<file path="src/rtl/q88_square_seq.sv">
// Sequential shift-add squarer returning the integer part of an unsigned fixed-point square.
// Optional build macro: SQUARE_ROUND_EN (round half up before the final shift; truncate otherwise).
module q88_square_seq #(
    parameter int WIDTH          = 16,
    parameter int FRAC           = 8,
    parameter int BITS_PER_CYCLE = 1
) (
    input  logic             clk,
    input  logic             rst_n,
    input  logic             in_valid,
    output logic             in_ready,
    input  logic [WIDTH-1:0] in_data,
    output logic             out_valid,
    input  logic             out_ready,
    output logic [WIDTH-1:0] out_data
);

    localparam int STEPS = WIDTH / BITS_PER_CYCLE;
    localparam int CW    = $clog2(STEPS + 1);
    localparam int AW    = 2 * WIDTH + 1;

    typedef enum logic [1:0] {IDLE, CALC, DONE} state_t;

    state_t           state, state_nx;
    logic [WIDTH-1:0] mplier;
    logic [AW-1:0]    mcand;
    logic [AW-1:0]    acc, acc_nx, rounded, shifted;
    logic [CW-1:0]    count;
    logic             last_step;
    logic [WIDTH-1:0] result;

    assign in_ready  = (state == IDLE);
    assign out_valid = (state == DONE);
    assign last_step = (count == CW'(STEPS - 1));

    // NOTE: combinational blocks use blocking assignments and give every output a default first,
    // so the partial-sum chain reads each updated value and no latch can be inferred.
    always_comb begin
        acc_nx = acc;
        for (int j = 0; j < BITS_PER_CYCLE; j++) begin
            if (mplier[j]) acc_nx = acc_nx + (mcand << j);
        end
    end

`ifdef SQUARE_ROUND_EN
    // Half of one result LSB; the shift pair collapses to zero when FRAC is zero.
    localparam logic [AW-1:0] ROUND_ADD = (AW'(1) << (2 * FRAC)) >> 1;
    assign rounded = acc_nx + ROUND_ADD;
`else
    assign rounded = acc_nx;
`endif

    assign shifted = rounded >> (2 * FRAC);

    always_comb begin
        result = shifted[WIDTH-1:0];
        if (|shifted[AW-1:WIDTH]) result = '1;
    end

    always_comb begin
        state_nx = state;
        case (state)
            IDLE:    if (in_valid) state_nx = CALC;
            CALC:    if (last_step) state_nx = DONE;
            DONE:    if (out_ready) state_nx = IDLE;
            default: state_nx = IDLE;
        endcase
    end

    // NOTE: clocked state uses non-blocking assignments so every register samples pre-edge values.
    always_ff @(posedge clk or negedge rst_n) begin
        if (!rst_n) state <= IDLE;
        else        state <= state_nx;
    end

    always_ff @(posedge clk or negedge rst_n) begin
        if (!rst_n) begin
            mplier   <= '0;
            mcand    <= '0;
            acc      <= '0;
            count    <= '0;
            out_data <= '0;
        end else begin
            case (state)
                IDLE: begin
                    if (in_valid) begin
                        mplier <= in_data;
                        mcand  <= AW'(in_data);
                        acc    <= '0;
                        count  <= '0;
                    end
                end
                CALC: begin
                    acc    <= acc_nx;
                    mcand  <= mcand << BITS_PER_CYCLE;
                    mplier <= mplier >> BITS_PER_CYCLE;
                    count  <= count + CW'(1);
                    if (last_step) out_data <= result;
                end
                default: ;
            endcase
        end
    end

endmodule

</file>
<file path="config.mk">
export PLATFORM = asap7
export DESIGN_NAME = q88_square_seq
export DESIGN_NICKNAME = d
export VERILOG_FILES = /design/src/rtl/q88_square_seq.sv
export SDC_FILE = /design/constraint.sdc
export NUM_CORES = 1
export LEC_CHECK = 0
export BUFFER_PORTS_ARGS = -buffer_cell BUFx4_ASAP7_75t_R
export CORE_MARGIN = 1.2
export CORE_UTILIZATION = 40
export CORNER = WC
export CTS_BUF_LIST = BUFx4_ASAP7_75t_R BUFx8_ASAP7_75t_R
export DETAILED_ROUTE_END_ITERATION = 16
export PLACE_DENSITY_LB_ADDON = 0.05
export SLEW_MARGIN = 20
export SYNTH_ARGS = -nofsm -noshare
export SYNTH_HDL_FRONTEND = slang
export SYNTH_SLANG_ARGS = --single-unit
</file>
<file path="constraint.sdc">
# times in ps, capacitances in fF
create_clock -name clk -period 850 [get_ports clk]
set_input_delay 42.5 -clock clk [delete_from_list [all_inputs] [get_ports clk]]
set_output_delay 42.5 -clock clk [all_outputs]
set_load 5 [all_outputs]
</file>
==> results of run 1 <==
## cell usage after synthesis (2+ instances only)
library cell / count / area, um^2
DFFASRHQNx1_ASAP7_75t_R: 105 / 39.80
NAND2x1_ASAP7_75t_R: 65 / 5.686
BUFx2_ASAP7_75t_R: 59 / 4.301
INVx1_ASAP7_75t_R: 59 / 2.581
OA211x2_ASAP7_75t_R: 44 / 5.132
AOI21x1_ASAP7_75t_R: 41 / 4.782
AO21x1_ASAP7_75t_R: 39 / 3.412
OA21x2_ASAP7_75t_R: 37 / 3.776
OAI22x1_ASAP7_75t_R: 37 / 5.395
AND2x2_ASAP7_75t_R: 34 / 2.974
OAI21x1_ASAP7_75t_R: 34 / 3.966
XOR2x2_ASAP7_75t_R: 34 / 5.453
XNOR2x2_ASAP7_75t_R: 32 / 5.132
AND3x1_ASAP7_75t_R: 21 / 1.837
AND4x1_ASAP7_75t_R: 19 / 1.939
OR2x2_ASAP7_75t_R: 17 / 1.487
OR3x1_ASAP7_75t_R: 17 / 1.487
NOR2x1_ASAP7_75t_R: 16 / 1.400
MAJx2_ASAP7_75t_R: 14 / 1.837
AO32x1_ASAP7_75t_R: 13 / 1.516
BUFx6f_ASAP7_75t_R: 13 / 1.895
BUFx3_ASAP7_75t_R: 12 / 1.050
AOI211x1_ASAP7_75t_R: 11 / 1.925
AOI22x1_ASAP7_75t_R: 11 / 1.604
AO211x2_ASAP7_75t_R: 8 / 1.866
OA31x2_ASAP7_75t_R: 7 / 1.531
OR4x1_ASAP7_75t_R: 7 / 0.7144
NOR3x1_ASAP7_75t_R: 6 / 0.9623
XNOR2x1_ASAP7_75t_R: 6 / 1.050
AO221x1_ASAP7_75t_R: 5 / 0.7290
AND4x2_ASAP7_75t_R: 4 / 0.4666
BUFx4f_ASAP7_75t_R: 3 / 0.3499
OA22x2_ASAP7_75t_R: 3 / 0.4374
AND5x1_ASAP7_75t_R: 2 / 0.2333
AO21x2_ASAP7_75t_R: 2 / 0.2041
NAND3x1_ASAP7_75t_R: 2 / 0.3208
OR5x1_ASAP7_75t_R: 2 / 0.2333
## logic make-up after synthesis
logic type	count (synthesis)
other	1
xor gates and xnor gates	73
DFF	105
buffers and inverters	148
adders and majority gates	15
AOI/OAI and AO/OA	293
and+or+nand+nor	214
## per-layer routing
| metal | up-vias | part of all wire | GRT usage |
|---|---|---|---|
| M1 | 3053 | - | - |
| M3 | 292 | 0.55 | 0.1869 |
| M7 | - | 0 | 0 |
| M5 | 0 | 0.016 | 0.01498 |
| M4 | 31 | 0.048 | 0.01498 |
| M2 | 4743 | 0.38 | 0.1752 |
| M6 | 0 | 0 | 0 |
## through the flow
step	std cells	power, mW	area (um^2)
6_report	1072	1.102	129.1
5_1_grt	1072	1.153	129.1
3_5_place_dp	1037	1.038	125.6
4_1_cts	1059	1.106	127.9
2_1_floorplan	953	0.9844	125.2
3_3_place_gp	1037	1.031	125.6
## worst max-delay path, stage by stage (launching register included)
cell and delay [ps]:
DFFASRHQNx1_ASAP7_75t_R 143, NOR2x1_ASAP7_75t_R 36, FAx1_ASAP7_75t_R 44, MAJx2_ASAP7_75t_R 55, OA211x2_ASAP7_75t_R 52, OR4x1_ASAP7_75t_R 74, AO21x2_ASAP7_75t_R 56, AO21x2_ASAP7_75t_R 49
AOI21x1_ASAP7_75t_R 27, AND3x1_ASAP7_75t_R 82, OR3x1_ASAP7_75t_R 42, OA21x2_ASAP7_75t_R 32
## worst paths after layout
path / from / end / depth (start not counted)
worst min-delay path: in_data[12] / mplier[12] / 4
min in group asynchronous: rst_n / mplier[4] / 5
worst min register to register: mplier[7] / mplier[6] / 1
worst max register to register: mcand[0] / out_data[4] / 11
max in group asynchronous: rst_n / acc[12] / 7
worst max-delay path: mcand[0] / out_data[4] / 11
## power by group
group          switching [mW]  internal [mW]
clock                  0.0428         0.0248
sequential              0.105          0.200
combinational           0.360          0.368
## cell type report
type                    instances  area [um^2]
multi-input cells             595        70.32
flip-flops and latches        105        39.80
repair buffers                 66        6.284
inverters                      59        2.581
tie cells                     105        4.593
clock inverters                 5       0.5686
clock buffers                  11        1.268
fillers                      1513        164.8
well taps                     126        3.674
## layout by cell type, fill, tap and decap left out, types with 37 or more instances in the layout
| cell | Yosys | routed |
|---|---|---|
| OA21x2_ASAP7_75t_R | 37 | 37 |
| NAND2x1_ASAP7_75t_R | 65 | 65 |
| OAI22x1_ASAP7_75t_R | 37 | 37 |
| AO21x1_ASAP7_75t_R | 39 | 38 |
| OA211x2_ASAP7_75t_R | 44 | 44 |
| DFFASRHQNx1_ASAP7_75t_R | 105 | 105 |
| TIEHIx1_ASAP7_75t_R | 1 | 105 |
| AOI21x1_ASAP7_75t_R | 41 | 41 |
| BUFx4_ASAP7_75t_R | 1 | 45 |
| INVx1_ASAP7_75t_R | 59 | 59 |
## state kept, by name, summed over array words and instances, names as in the netlist
register and cells:
mplier 16, acc 33, count 5, out_data 16, mcand 33, state 2
==> results by stage, run 1 <==
Placed design:
- At the end of routability-driven placement, the weighted congestion stood at ~0.57.
- Before CTS, the worst setup slack after placement is between 100 and 150 ps.
- The count of input and output buffers is 37.
- Detailed placement finished with a half-perimeter wire length of 1924 um.

Timing:
- The final period demand of the worst path is approximately 720 ps.
- Dividing the final minimum period by the clock period gives 0.8487.
- The number of hold violations in the final report is 0.
- The slew at the pin with the worst max-slew slack is approximately 240 ps.
- The worst hold slack is between 8 and 9 ps.
- Setup repair after global routing left no endpoint under its margin.
- In this run the tightest slew margin relative to its limit is 0.2481.
- On the final layout, the worst clock skew is between 10 and 15 ps.
- The number of endpoints failing setup at the final stage is 0.
- The final sum of negative setup slack is 0 ps.
- The maximum achievable frequency is around 1400 MHz.
- The number of pins with negative max-slew slack in the final report is 0.
- Once routing completed, OpenROAD measured the worst setup slack at between 100 and 150 ps.

Global routing:
- Entering global routing, the biggest net connects between 70 and 80 pins.
- The combined global-route utilization of all metal layers is 0.08153.
- The overall overflow remaining after global route is 0.
- The first global-routing pass estimated 4054 um of wire.
- The number of global-route vias before repair is roughly 7,600.

Synth:
- For this run, asynchronously set or reset flops after synthesis account for 1.000.
- The summed instance area of the synthesized netlist is between 100 and 150 um^2.
- The number of synthesized register bits is 105.
- The post-synthesis share of cell area spent on full adders, half adders and majority gates is 0.01692.
- After synthesis, the netlist uses between 40 and 50 different library cells.
- The most instantiated flip-flop cell in the synthesis netlist is DFFASRHQNx1_ASAP7_75t_R.
- The cell count after synthesis came out at 849.
- The average cell area after synthesis is between 0.1 and 0.15 um^2.
- The share of the Yosys chip area taken by registers is 0.3300.
- The largest family of logic cells by synthesized area is compound AO/OA/AOI/OAI gates.
- The share of the synthesized area in compound gates (AO/OA/AOI/OAI) is 0.3022.
- Of the total synthesized cell area, the portion taken by AND, OR, NAND and NOR gates is 0.1659.
- For this run, the number of Yosys warnings is 1.
- Of the total synthesized cell area, the portion taken by XOR and XNOR cells is 0.09792.

Floorplan:
- After floorplanning, the core was sized to cover ~290 um^2.
- 38 I/O pins were placed.
- The die covers 390.6 um^2.
- The initial utilization of the core area, before any placement, comes to 0.4103.
- The placement row count is 63.
- The die is 19.76 um wide.
- The vertical extent of the die is approximately 20 um.

Outcome:
- The flow ran to the end, and the final reports show no timing, DRC or antenna violations.

Detailed routing:
- In the routed layout, each cell is associated on average with a via count of around 7.6.
- The total wire length after detailed routing is approximately 2600 um.
- For this run, design rule violations remaining after detail routing come to 0.
- The M3 wire length is ~1400 um.
- The via total after detailed routing is 8,119.
- After detailed routing, the wire length on M2 is around 990 um.
- Detailed routing placed a total of about 130 um of wire on M4.
- The total iterations of the first detailed-routing run is 4.
- The mean routed wirelength per cell is ~2.4 um.
- After the first detailed-routing iteration, the DRC count stood at roughly 160.
- The detail route stage leaves a number of antenna-violating nets equal to 0.

Power:
- The analysis attributes to cell leakage a power of 1206 nW.
- The power density over the cells is around 8500 nW/um^2.
- The maximum VDD drop is roughly 2.0 mV.

Final layout:
- The layout cell share with drive strength beyond 1 is 0.3404.
- The repair_antennas step left the layout with diodes totalling 0.
- At the end of the flow the core is filled with cells to 0.4392.
- Relative to the synthesized area, the layout overhead comes to 7.035%.
- At the end of the flow, the number of nets in the layout was 962.

Critical path:
- The critical path is of the flop to flop type.
- For the worst setup path, the data arrival time is approximately 800 ps.
- The worst setup path is captured at a flop.
- The setup slack of the most critical reg-to-reg path is around 130 ps.
- For the worst setup path, the data required time is 927 ps.
- The largest fanout of any net on the critical path is 8.
- The startpoint type of the worst setup path is a flop.

Clock tree:
- The clock sink count is about 110.
- The number of hold buffers added after CTS was 6.
- The buffer depth of the longest clock path is 2.
- The maximum level of the CTS H-tree is 3.
- The number of CTS-inserted buffers is 9.
- The root cell of the clock tree is BUFx4_ASAP7_75t_R.
- TritonCTS built the clock tree.
- The post-cts sizing count is 0.
- Clock-pin slew was measured on the worst setup and hold paths at roughly 53 ps.
- The post-CTS setup repair buffer count is 0.
- At the later pin of the worst-skew pair, clock insertion delay measures between 100 and 150 ps.

Job:
- The number of violations of the max-capacitance limit is 0.

Worst hold path:
- The type of the tightest min-delay check is input pin to flop.
(Power assumes the default switching activity.)
==> run 2: changes to the inputs <==
clock period = 650 ps   (was 850 ps; I/O delays follow)
==> results by stage, run 2 (synthesis results as in run 1) <==
Detailed routing:
- The total iterations of the first detailed-routing run came to 4 (unchanged).
- The total wire length after detailed routing came to 2741 um (+5.6%).
- The mean number of vias per cell is 7.478 (-1.3%).
- The M4 layer wire length in the routed design was 144 um (+15%).
- The violation count after the first detailed-routing iteration is 227 (+38%).
- The remaining number of nets flagged by the antenna check after routing is 0 (unchanged).
- The via total after detailed routing came to 8,644 (+6.5%).
- The mean routed wirelength per cell is 2.371 um (-2.0%).
- The M3 wire length was 1503 um (+4.4%).
- The number of DRC violations after detailed routing is 0 (unchanged).
- The M2 layer wirelength in the final routing is 1041 um (+5.3%).

Global routing:
- The combined global-route utilization of all metal layers came to 0.08620 (+0.004662).
- The maximum number of pins on one net before global-route repair is 62 (-15%).
- The wire length of the first global-routing pass was 4296 um (+6.0%).
- The overall overflow remaining after global route is 0 (unchanged).
- The number of global-route vias before repair was 8,029 (+6.2%).

Power:
- The combinational group share of total power came to 0.720 (+0.058).
- The power density over the cells came to 11,070 nW/um^2 (+30%).
- The maximum VDD drop is 2.713 mV (+38%).
- The power dissipated by switching net loads is 0.6867 mW (+35%).
- The clock share of power was 0.054 (-0.007).
- The leakage power figure came to 1288 nW (+6.8%).
- The relative contribution of sequential cells to total power was 0.226 (-0.050).
- The internal power is 0.8075 mW (+36%).
- The switching part of the total power is 0.4592 (-0.001831).

Final layout:
- The layout cell share with drive strength beyond 1 was 0.3951 (+0.05477).
- The library cells used most frequently in the layout, excluding fill and tap cells, are 105 x DFFASRHQNx1_ASAP7_75t_R, 105 x TIEHIx1_ASAP7_75t_R, 103 x BUFx2_ASAP7_75t_R.
- The number of antenna diodes is 0 (unchanged).
- The largest registers in the layout are acc (33), mcand (33).
- The count of filler cells inserted in the layout was 1,515 (+0.13%).
- The flip-flop and latch area is 39.80 um^2 (unchanged).
- The final standard cell area without fillers is 135.1 um^2 (+4.6%).
- The number of nets at the end of the flow is 1,046 (+8.7%).
- The area of combinational cells with multiple inputs came to 70.39 um^2 (+0.10%).
- Compared with the post-synthesis result, the final layout area differs by 11.99%.
- The final core area utilization is 0.4595 (+0.02034).

Clock tree:
- The TritonCTS clock tree is done.
- The tree is rooted in a BUFx4_ASAP7_75t_R.
- The number of CTS-inserted buffers is 9 (unchanged).
- The maximum level of the CTS H-tree is 3 (unchanged).
- The clock-pin slew reported for the worst setup and hold paths after clock tree synthesis came to 49 ps (-4 ps).
- The worst-skew pair later-pin latency is 104 ps (about the same).
- The clock sink count is 105 (unchanged).
- The buffer depth of the longest clock path came to 2 (unchanged).

Floorplan:
- The area of the die is 390.6 um^2 (unchanged).
- The core area is 293.9 um^2 (unchanged).
- The initial standard-cell utilization of the core is 0.4103 (unchanged).
- The number of placed I/O pins is 38 (unchanged).
- The placement row count is 63 (unchanged).
- The vertical extent of the die came to 19.76 um (unchanged).
- The width of the die is 19.76 um (unchanged).

Placed design:
- The post-placement cell area came to 130.6 um^2 (+4.0%).
- The half-perimeter wire length of the detailed placement result is 2077 um (+8.0%).
- The global placer's final weighted congestion is 0.5932 (+4.3%).
- The count of input and output buffers is 37 (unchanged).

Critical path:
- The critical path start-end classification is flop to flop.
- The largest individual stage delay along the critical path comes from the cell DFFASRHQNx1_ASAP7_75t_R.
- The cell family contributing the most delay on the critical path is compound AO/OA/AOI/OAI gates.
- The buffers plus inverters on the worst setup path was 1 (+1).
- The data arrival time of the critical path is 708 ps (-91 ps).
- The delay contributed by the slowest stage of the critical path is 108 ps (-36 ps).
- The startpoint type of the worst setup path is a flop.
- The data required time of the worst path was 718 ps (-210 ps).
- The critical path starts at mcand[0].
- The critical path endpoint category is a flop.
- Walking the worst path, the cells encountered are NOR2x1, FAx1, MAJx2, OA211x2, OR4x1, AO21x2, AO21x2, AOI21x1, BUFx3, NAND3x1, AND2x4, AOI22x1.
- By instance count, the cell type seen most on the critical path is AO21x2_ASAP7_75t_R.
- The startpoint of the worst-slack reg-to-reg timing path is mcand[0].
- The largest fanout of any net on the critical path is 8 (unchanged).

Worst hold path:
- The worst hold path belongs to the class input pin to async pin.

Outcome:
- The flow ran to the end, and the final reports show no timing, DRC or antenna violations.

Timing:
- The headroom to the max-slew limit is 0.3751 (+0.1270).
- The slew at the pin with the worst max-slew slack is 200.0 ps (-40.64 ps).
- The number of endpoints failing setup at the final stage is 0 (unchanged).
- The number of pins with negative max-slew slack in the final report is 0 (unchanged).
- The setup clock skew after layout is 9.797 ps (-1.153 ps).
- The worst hold slack was 0.1047 ps (-8.818 ps).
- The number of hold violations in the final report is 0 (unchanged).
- Setup repair after global routing could not meet its margin everywhere.
- The maximum achievable frequency is 1562 MHz (+13%).
- The post-route fraction of the period consumed by the critical path is 0.9847 (+0.1360).
- The final period demand of the worst path is 640.1 ps (-81.32 ps).

Job:
- The number of violations of the max-capacitance limit was 0 (unchanged).
-- run 2: changes by cell type in the layout (fill, tap and decap cells not counted), sizes merged --
cell	previous run	this run
BUF	77	160
CKINVDC	0	1
-- run 2: final cells by class --
class                   instances  area share
clock buffers                  10    0.007556
well taps                     126     0.02720
repair buffers                150     0.09100
multi-input cells             595      0.5212
inverters                      59     0.01911
flip-flops and latches        105      0.2947
clock inverters                 6    0.005289
tie cells                     105     0.03400
-- run 2: path summary, 6_finish.rpt --
kind | end | slack, ps | depth (start not counted)
worst max-delay path | out_data[10] | 10 | 12
worst min register to register | mplier[5] | 77 | 1
worst max register to register | out_data[10] | 10 | 12
max in group asynchronous | out_data[11] | 580 | 4
worst min-delay path | mplier[2] | 0.1 | 4
min in group clk | mcand[15] | 6 | 4
-- run 2: timing repair --
action	CTS	global route
endpoints found under the hold margin	93	0
setup buffers	3	8
pin swaps	7	11
setup endpoints to repair	4	18
hold buffers	23	0
-- run 2: power by group through the flow --
stage | registers, mW | clock network (mW) | logic [mW]
5_1_grt | 0.344 | 0.0870 | 1.13
3_3_place_gp | 0.343 | 0 | 1.06
4_1_cts | 0.340 | 0.0827 | 1.07
3_5_place_dp | 0.345 | 0 | 1.06
2_1_floorplan | 0.313 | 0 | 0.974
6_report | 0.337 | 0.0809 | 1.08
-- run 2: worst min-delay path, cell delays in order --
cell,delay [ps]
BUFx2_ASAP7_75t_R,19
BUFx2_ASAP7_75t_R,24
BUFx4f_ASAP7_75t_R,24
BUFx8_ASAP7_75t_R,59
-- run 2: layer usage --
metal,GRT usage,vias up,share of wire
M1,-,3220,-
M4,0.01677,46,0.053
M7,0,-,0
M3,0.1958,336,0.55
M6,0,0,0
M5,0.01634,0,0.019
M2,0.1861,5042,0.38
-- run 2: through the flow --
stage | setup WS [ps] | power, mW | instances | setup TNS, ps
after floorplan | -1.233 | 1.287 | 953 | -1.233
after global placement | 11.37 | 1.400 | 1106 | 0
after detailed placement | 4.420 | 1.407 | 1106 | 0
after CTS | 0.8614 | 1.494 | 1148 | 0
after global routing | -8.055 | 1.560 | 1156 | -72.17
final | 9.923 | 1.495 | 1156 | 0
==> run 3: changes to the inputs <==
ABC_AREA = 1   (was default)
==> results by stage, run 3 <==
Outcome:
- The flow ran to the end, and the final reports show no timing, DRC or antenna violations.

Clock tree:
- The buffer depth of the longest clock path is 2 (unchanged).
- The post-CTS setup repair buffer count came to 0 (-3).
- The maximum level of the CTS H-tree is 3 (unchanged).
- Clock tree synthesis selected as its root buffer the cell BUFx4_ASAP7_75t_R.
- The worst-skew pair later-pin latency is 104 ps (about the same).
- The TritonCTS clock tree is done.
- The number of buffers inserted for hold repair after clock tree synthesis is 9 (-61%).
- The clock-pin slew reported for the worst setup and hold paths after clock tree synthesis came to 51 ps (+2 ps).
- The clock sink count is 105 (unchanged).
- The number of CTS-inserted buffers is 9 (unchanged).

Global routing:
- The M2 capacity usage during global routing is 0.2109 (+0.02476).
- The global routing stage identified its most utilized layer as M2.
- The maximum number of pins on one net before global-route repair is 56 (-9.7%).
- The fraction of M3 tracks used by global routing is 0.1435 (-0.05234).
- The combined global-route utilization of all metal layers is 0.07902 (-0.007172).
- The overall overflow remaining after global route is 0 (unchanged).
- The wire length of the first global-routing pass is 3806 um (-11%).
- The global-route track usage on M4 was 0.01441 (-0.002364).
- The number of global-route vias before repair is 7,076 (-12%).

Detailed routing:
- The M4 layer wire length in the routed design was 126 um (-13%).
- The total wire length after detailed routing is 2429 um (-11%).
- The number of DRC violations after detailed routing was 0 (unchanged).
- The remaining number of nets flagged by the antenna check after routing is 0 (unchanged).
- The M3 wire length is 1097 um (-27%).
- The via total after detailed routing came to 7,833 (-9.4%).
- The M2 layer wirelength in the final routing was 1162 um (+12%).
- The violation count after the first detailed-routing iteration is 176 (-22%).
- The mean routed wirelength per cell was 2.060 um (-13%).
- The total iterations of the first detailed-routing run is 3 (-1).
- The mean number of vias per cell is 6.644 (-11%).

Synth:
- The share of synthesized area occupied by flip-flops and latches is 0.3402 (+0.01016).
- The proportion of netlist area held by the largest area contributor is 0.3402 (+0.01016).
- By area, the combinational part of the netlist is dominated by compound AO/OA/AOI/OAI gates.
- The share of the synthesized area in compound gates (AO/OA/AOI/OAI) is 0.2572 (-0.04503).
- The average cell area after synthesis came to 0.1262 um^2 (-11%).
- The post-synthesis async set-or-reset flop share is 1.000 (unchanged).
- The number of synthesized register bits was 105 (unchanged).
- The number of instances in the synthesized netlist is 927 (+9.2%).
- The number of distinct library cell variants in the gate-level netlist after synthesis is 33 (-27%).
- The most instantiated flip-flop cell in the synthesis netlist is DFFASRHQNx1_ASAP7_75t_R.
- The fraction of synthesized cell area in xor and xnor cells is 0.08237 (-0.01555).
- The synthesized-area fraction occupied by and/or/nand/nor cells is 0.2199 (+0.05408).
- Yosys instantiated no cell more often than INVx1_ASAP7_75t_R.
- The summed instance area of the synthesized netlist came to 117.0 um^2 (-3.0%).
- Of all cell types, the one taking the most synthesized area is DFFASRHQNx1_ASAP7_75t_R.
- The post-synthesis share of cell area spent on full adders, half adders and majority gates is 0.002866 (-0.01406).
- The number of warnings printed during yosys synthesis is 1 (unchanged).
- Ranked by total cell area, the synthesized netlist is headed by DFFASRHQNx1_ASAP7_75t_R 34%, NOR2x1_ASAP7_75t_R 7.7%, AOI21x1_ASAP7_75t_R 7.5%.
- The commonest cells after synthesis are 139 x INVx1_ASAP7_75t_R, 105 x DFFASRHQNx1_ASAP7_75t_R, 103 x NOR2x1_ASAP7_75t_R.

Timing:
- Setup repair after global routing left no endpoint under its margin.
- The number of endpoints failing setup at the final stage is 0 (unchanged).
- The post-route fraction of the period consumed by the critical path is 0.9320 (-0.05272).
- The setup clock skew after layout is 10.32 ps (+0.5239 ps).
- The worst hold slack came to 18.97 ps (+18.87 ps).
- The number of hold violations in the final report is 0 (unchanged).
- The number of pins with negative max-slew slack in the final report is 0 (unchanged).
- The final sum of negative setup slack is 0 ps (unchanged).
- The maximum achievable frequency was 1651 MHz (+5.7%).
- The final period demand of the worst path is 605.8 ps (-34.27 ps).
- The headroom to the max-slew limit is 0.3650 (-0.01011).
- The slew at the pin with the worst max-slew slack is 203.2 ps (+3.236 ps).

Power:
- The leakage power figure is 1295 nW (+0.55%).
- The maximum VDD drop came to 2.208 mV (-19%).
- The power density over the cells came to 7956 nW/um^2 (-28%).

Final layout:
- The largest registers in the layout are acc (33), mcand (33).
- The layout cell share with drive strength beyond 1 is 0.2417 (-0.1534).
- The commonest non-fill, non-tap cell in the layout is INVx1_ASAP7_75t_R.
- The number of antenna diodes came to 0 (unchanged).
- The final standard cell area without fillers came to 128.5 um^2 (-4.9%).
- The number of nets at the end of the flow is 1,071 (+2.4%).
- The area growth from synthesis to layout is 9.832%.
- The final core area utilization is 0.4513 (-0.008218).
- In the layout the commonest cells are 136 x INVx1_ASAP7_75t_R, 105 x DFFASRHQNx1_ASAP7_75t_R, 105 x TIEHIx1_ASAP7_75t_R.

Floorplan:
- The core area is 284.7 um^2 (-3.1%).
- The placement row count is 62 (-1.6%).
- The width of the die is 19.50 um (-1.3%).
- The initial standard-cell utilization of the core is 0.4109 (+0.0005871).
- The area of the die was 380.3 um^2 (-2.6%).
- The number of placed I/O pins is 38 (unchanged).
- The vertical extent of the die is 19.50 um (-1.3%).

Critical path:
- The largest fanout of any net on the critical path is 16 (+8).
- The data required time of the worst path is 719 ps (about the same).
- The data arrival time of the critical path is 675 ps (-33 ps).
- The critical path start-end classification is flop to flop.
- The most prevalent standard cell on the critical path is AOI21x1_ASAP7_75t_R.
- The worst setup path is launched from a flop.
- The slowest stage of the critical path is the DFFASRHQNx1_ASAP7_75t_R cell.
- The delay contributed by the slowest stage of the critical path is 113 ps (+6 ps).
- The signal on the critical path passes through INVx1, FAx1, INVx1, NAND2x1, OAI21x1, AOI21x1, OAI21x1, AOI21x1, NAND2x1, AOI21x1, NOR3x2, AOI21x1.
- The critical path endpoint category is a flop.

Placed design:
- The global placer's final weighted congestion was 0.5498 (-7.3%).
- The half-perimeter wire length of the detailed placement result is 1898 um (-8.6%).
- The post-placement cell area is 126.0 um^2 (-3.6%).
- The count of input and output buffers came to 37 (unchanged).

Job:
- The number of violations of the max-capacitance limit is 0 (unchanged).

Worst hold path:
- The type of the tightest min-delay check is input pin to flop.
-- run 3: cell types whose count changed in the layout (fill, tap and decap cells not counted), sizes merged, moves of 25 or more --
cell,delta
AND2,+27
OA21,-31
AO21,+29
BUF,-80
AOI21,+34
OA211,-44
XNOR2,-25
INV,+87
OAI21,+40
NOR2,+90
-- run 3: logic make-up after synthesis --
| group | after synthesis |
|---|---|
| AOI/OAI and AO/OA | 272 |
| xor gates and xnor gates | 60 |
| adders and majority gates | 2 |
| buffers and inverters | 207 |
| DFF | 105 |
| other | 1 |
| and+or+nand+nor | 280 |
-- run 3: area by class of cell --
type                            instances  area [um^2]
Clock buffer                           10        1.021
Tie cell                              105        4.593
Tap cell                              124        3.616
Inverter                              145        6.488
Fill cell                            1601        156.2
Clock inverter                          6       0.6269
Multi-Input combinational cell        614        65.81
Sequential cell                       105        39.80
Timing Repair Buffer                   70        6.546
-- run 3: power by group --
group | switching, mW | internal, mW
clock | 0.0559 | 0.0268
combinational | 0.366 | 0.283
sequential | 0.0636 | 0.227
-- run 3: worst paths after layout --
kind | startpoint | end | slack (ps) | cells past startpoint
min in group asynchronous | rst_n | mplier[10] | 26 | 5
setup / recovery | mcand[1] | out_data[2] | 44 | 12
max in group asynchronous | rst_n | out_data[13] | 538 | 5
hold reg to reg | mcand[32] | mcand[32] | 90 | 1
hold / removal | in_data[15] | mplier[15] | 19 | 4
setup reg to reg | mcand[1] | out_data[2] | 44 | 12
-- run 3: critical path, delay by kind of cell (launching register included) --
family                   cells  cell delay, ps
adder cells (fa/ha/maj)      1              55
flip-flops                   1             113
AND/OR/NAND/NOR              3             134
buffers and inverters        2              73
AO/OA/AOI/OAI                6             187
-- run 3: stage by stage --
stage | power, mW | setup slack [ps] | std cells
after CTS | 1.030 | 37.28 | 1177
after global routing | 1.073 | 4.099 | 1179
after floorplan | 0.8776 | 87.18 | 1031
final | 1.022 | 44.19 | 1179
after global placement | 0.9468 | 58.84 | 1152
after detailed placement | 0.9462 | 46.33 | 1152
-- run 3: per-layer routing --
| metal | up-vias | share of wire |
|---|---|---|
| M5 | 0 | 0.018 |
| M1 | 3074 | - |
| M6 | 0 | 0 |
| M2 | 4495 | 0.48 |
| M4 | 31 | 0.052 |
| M3 | 233 | 0.45 |
| M7 | - | 0 |
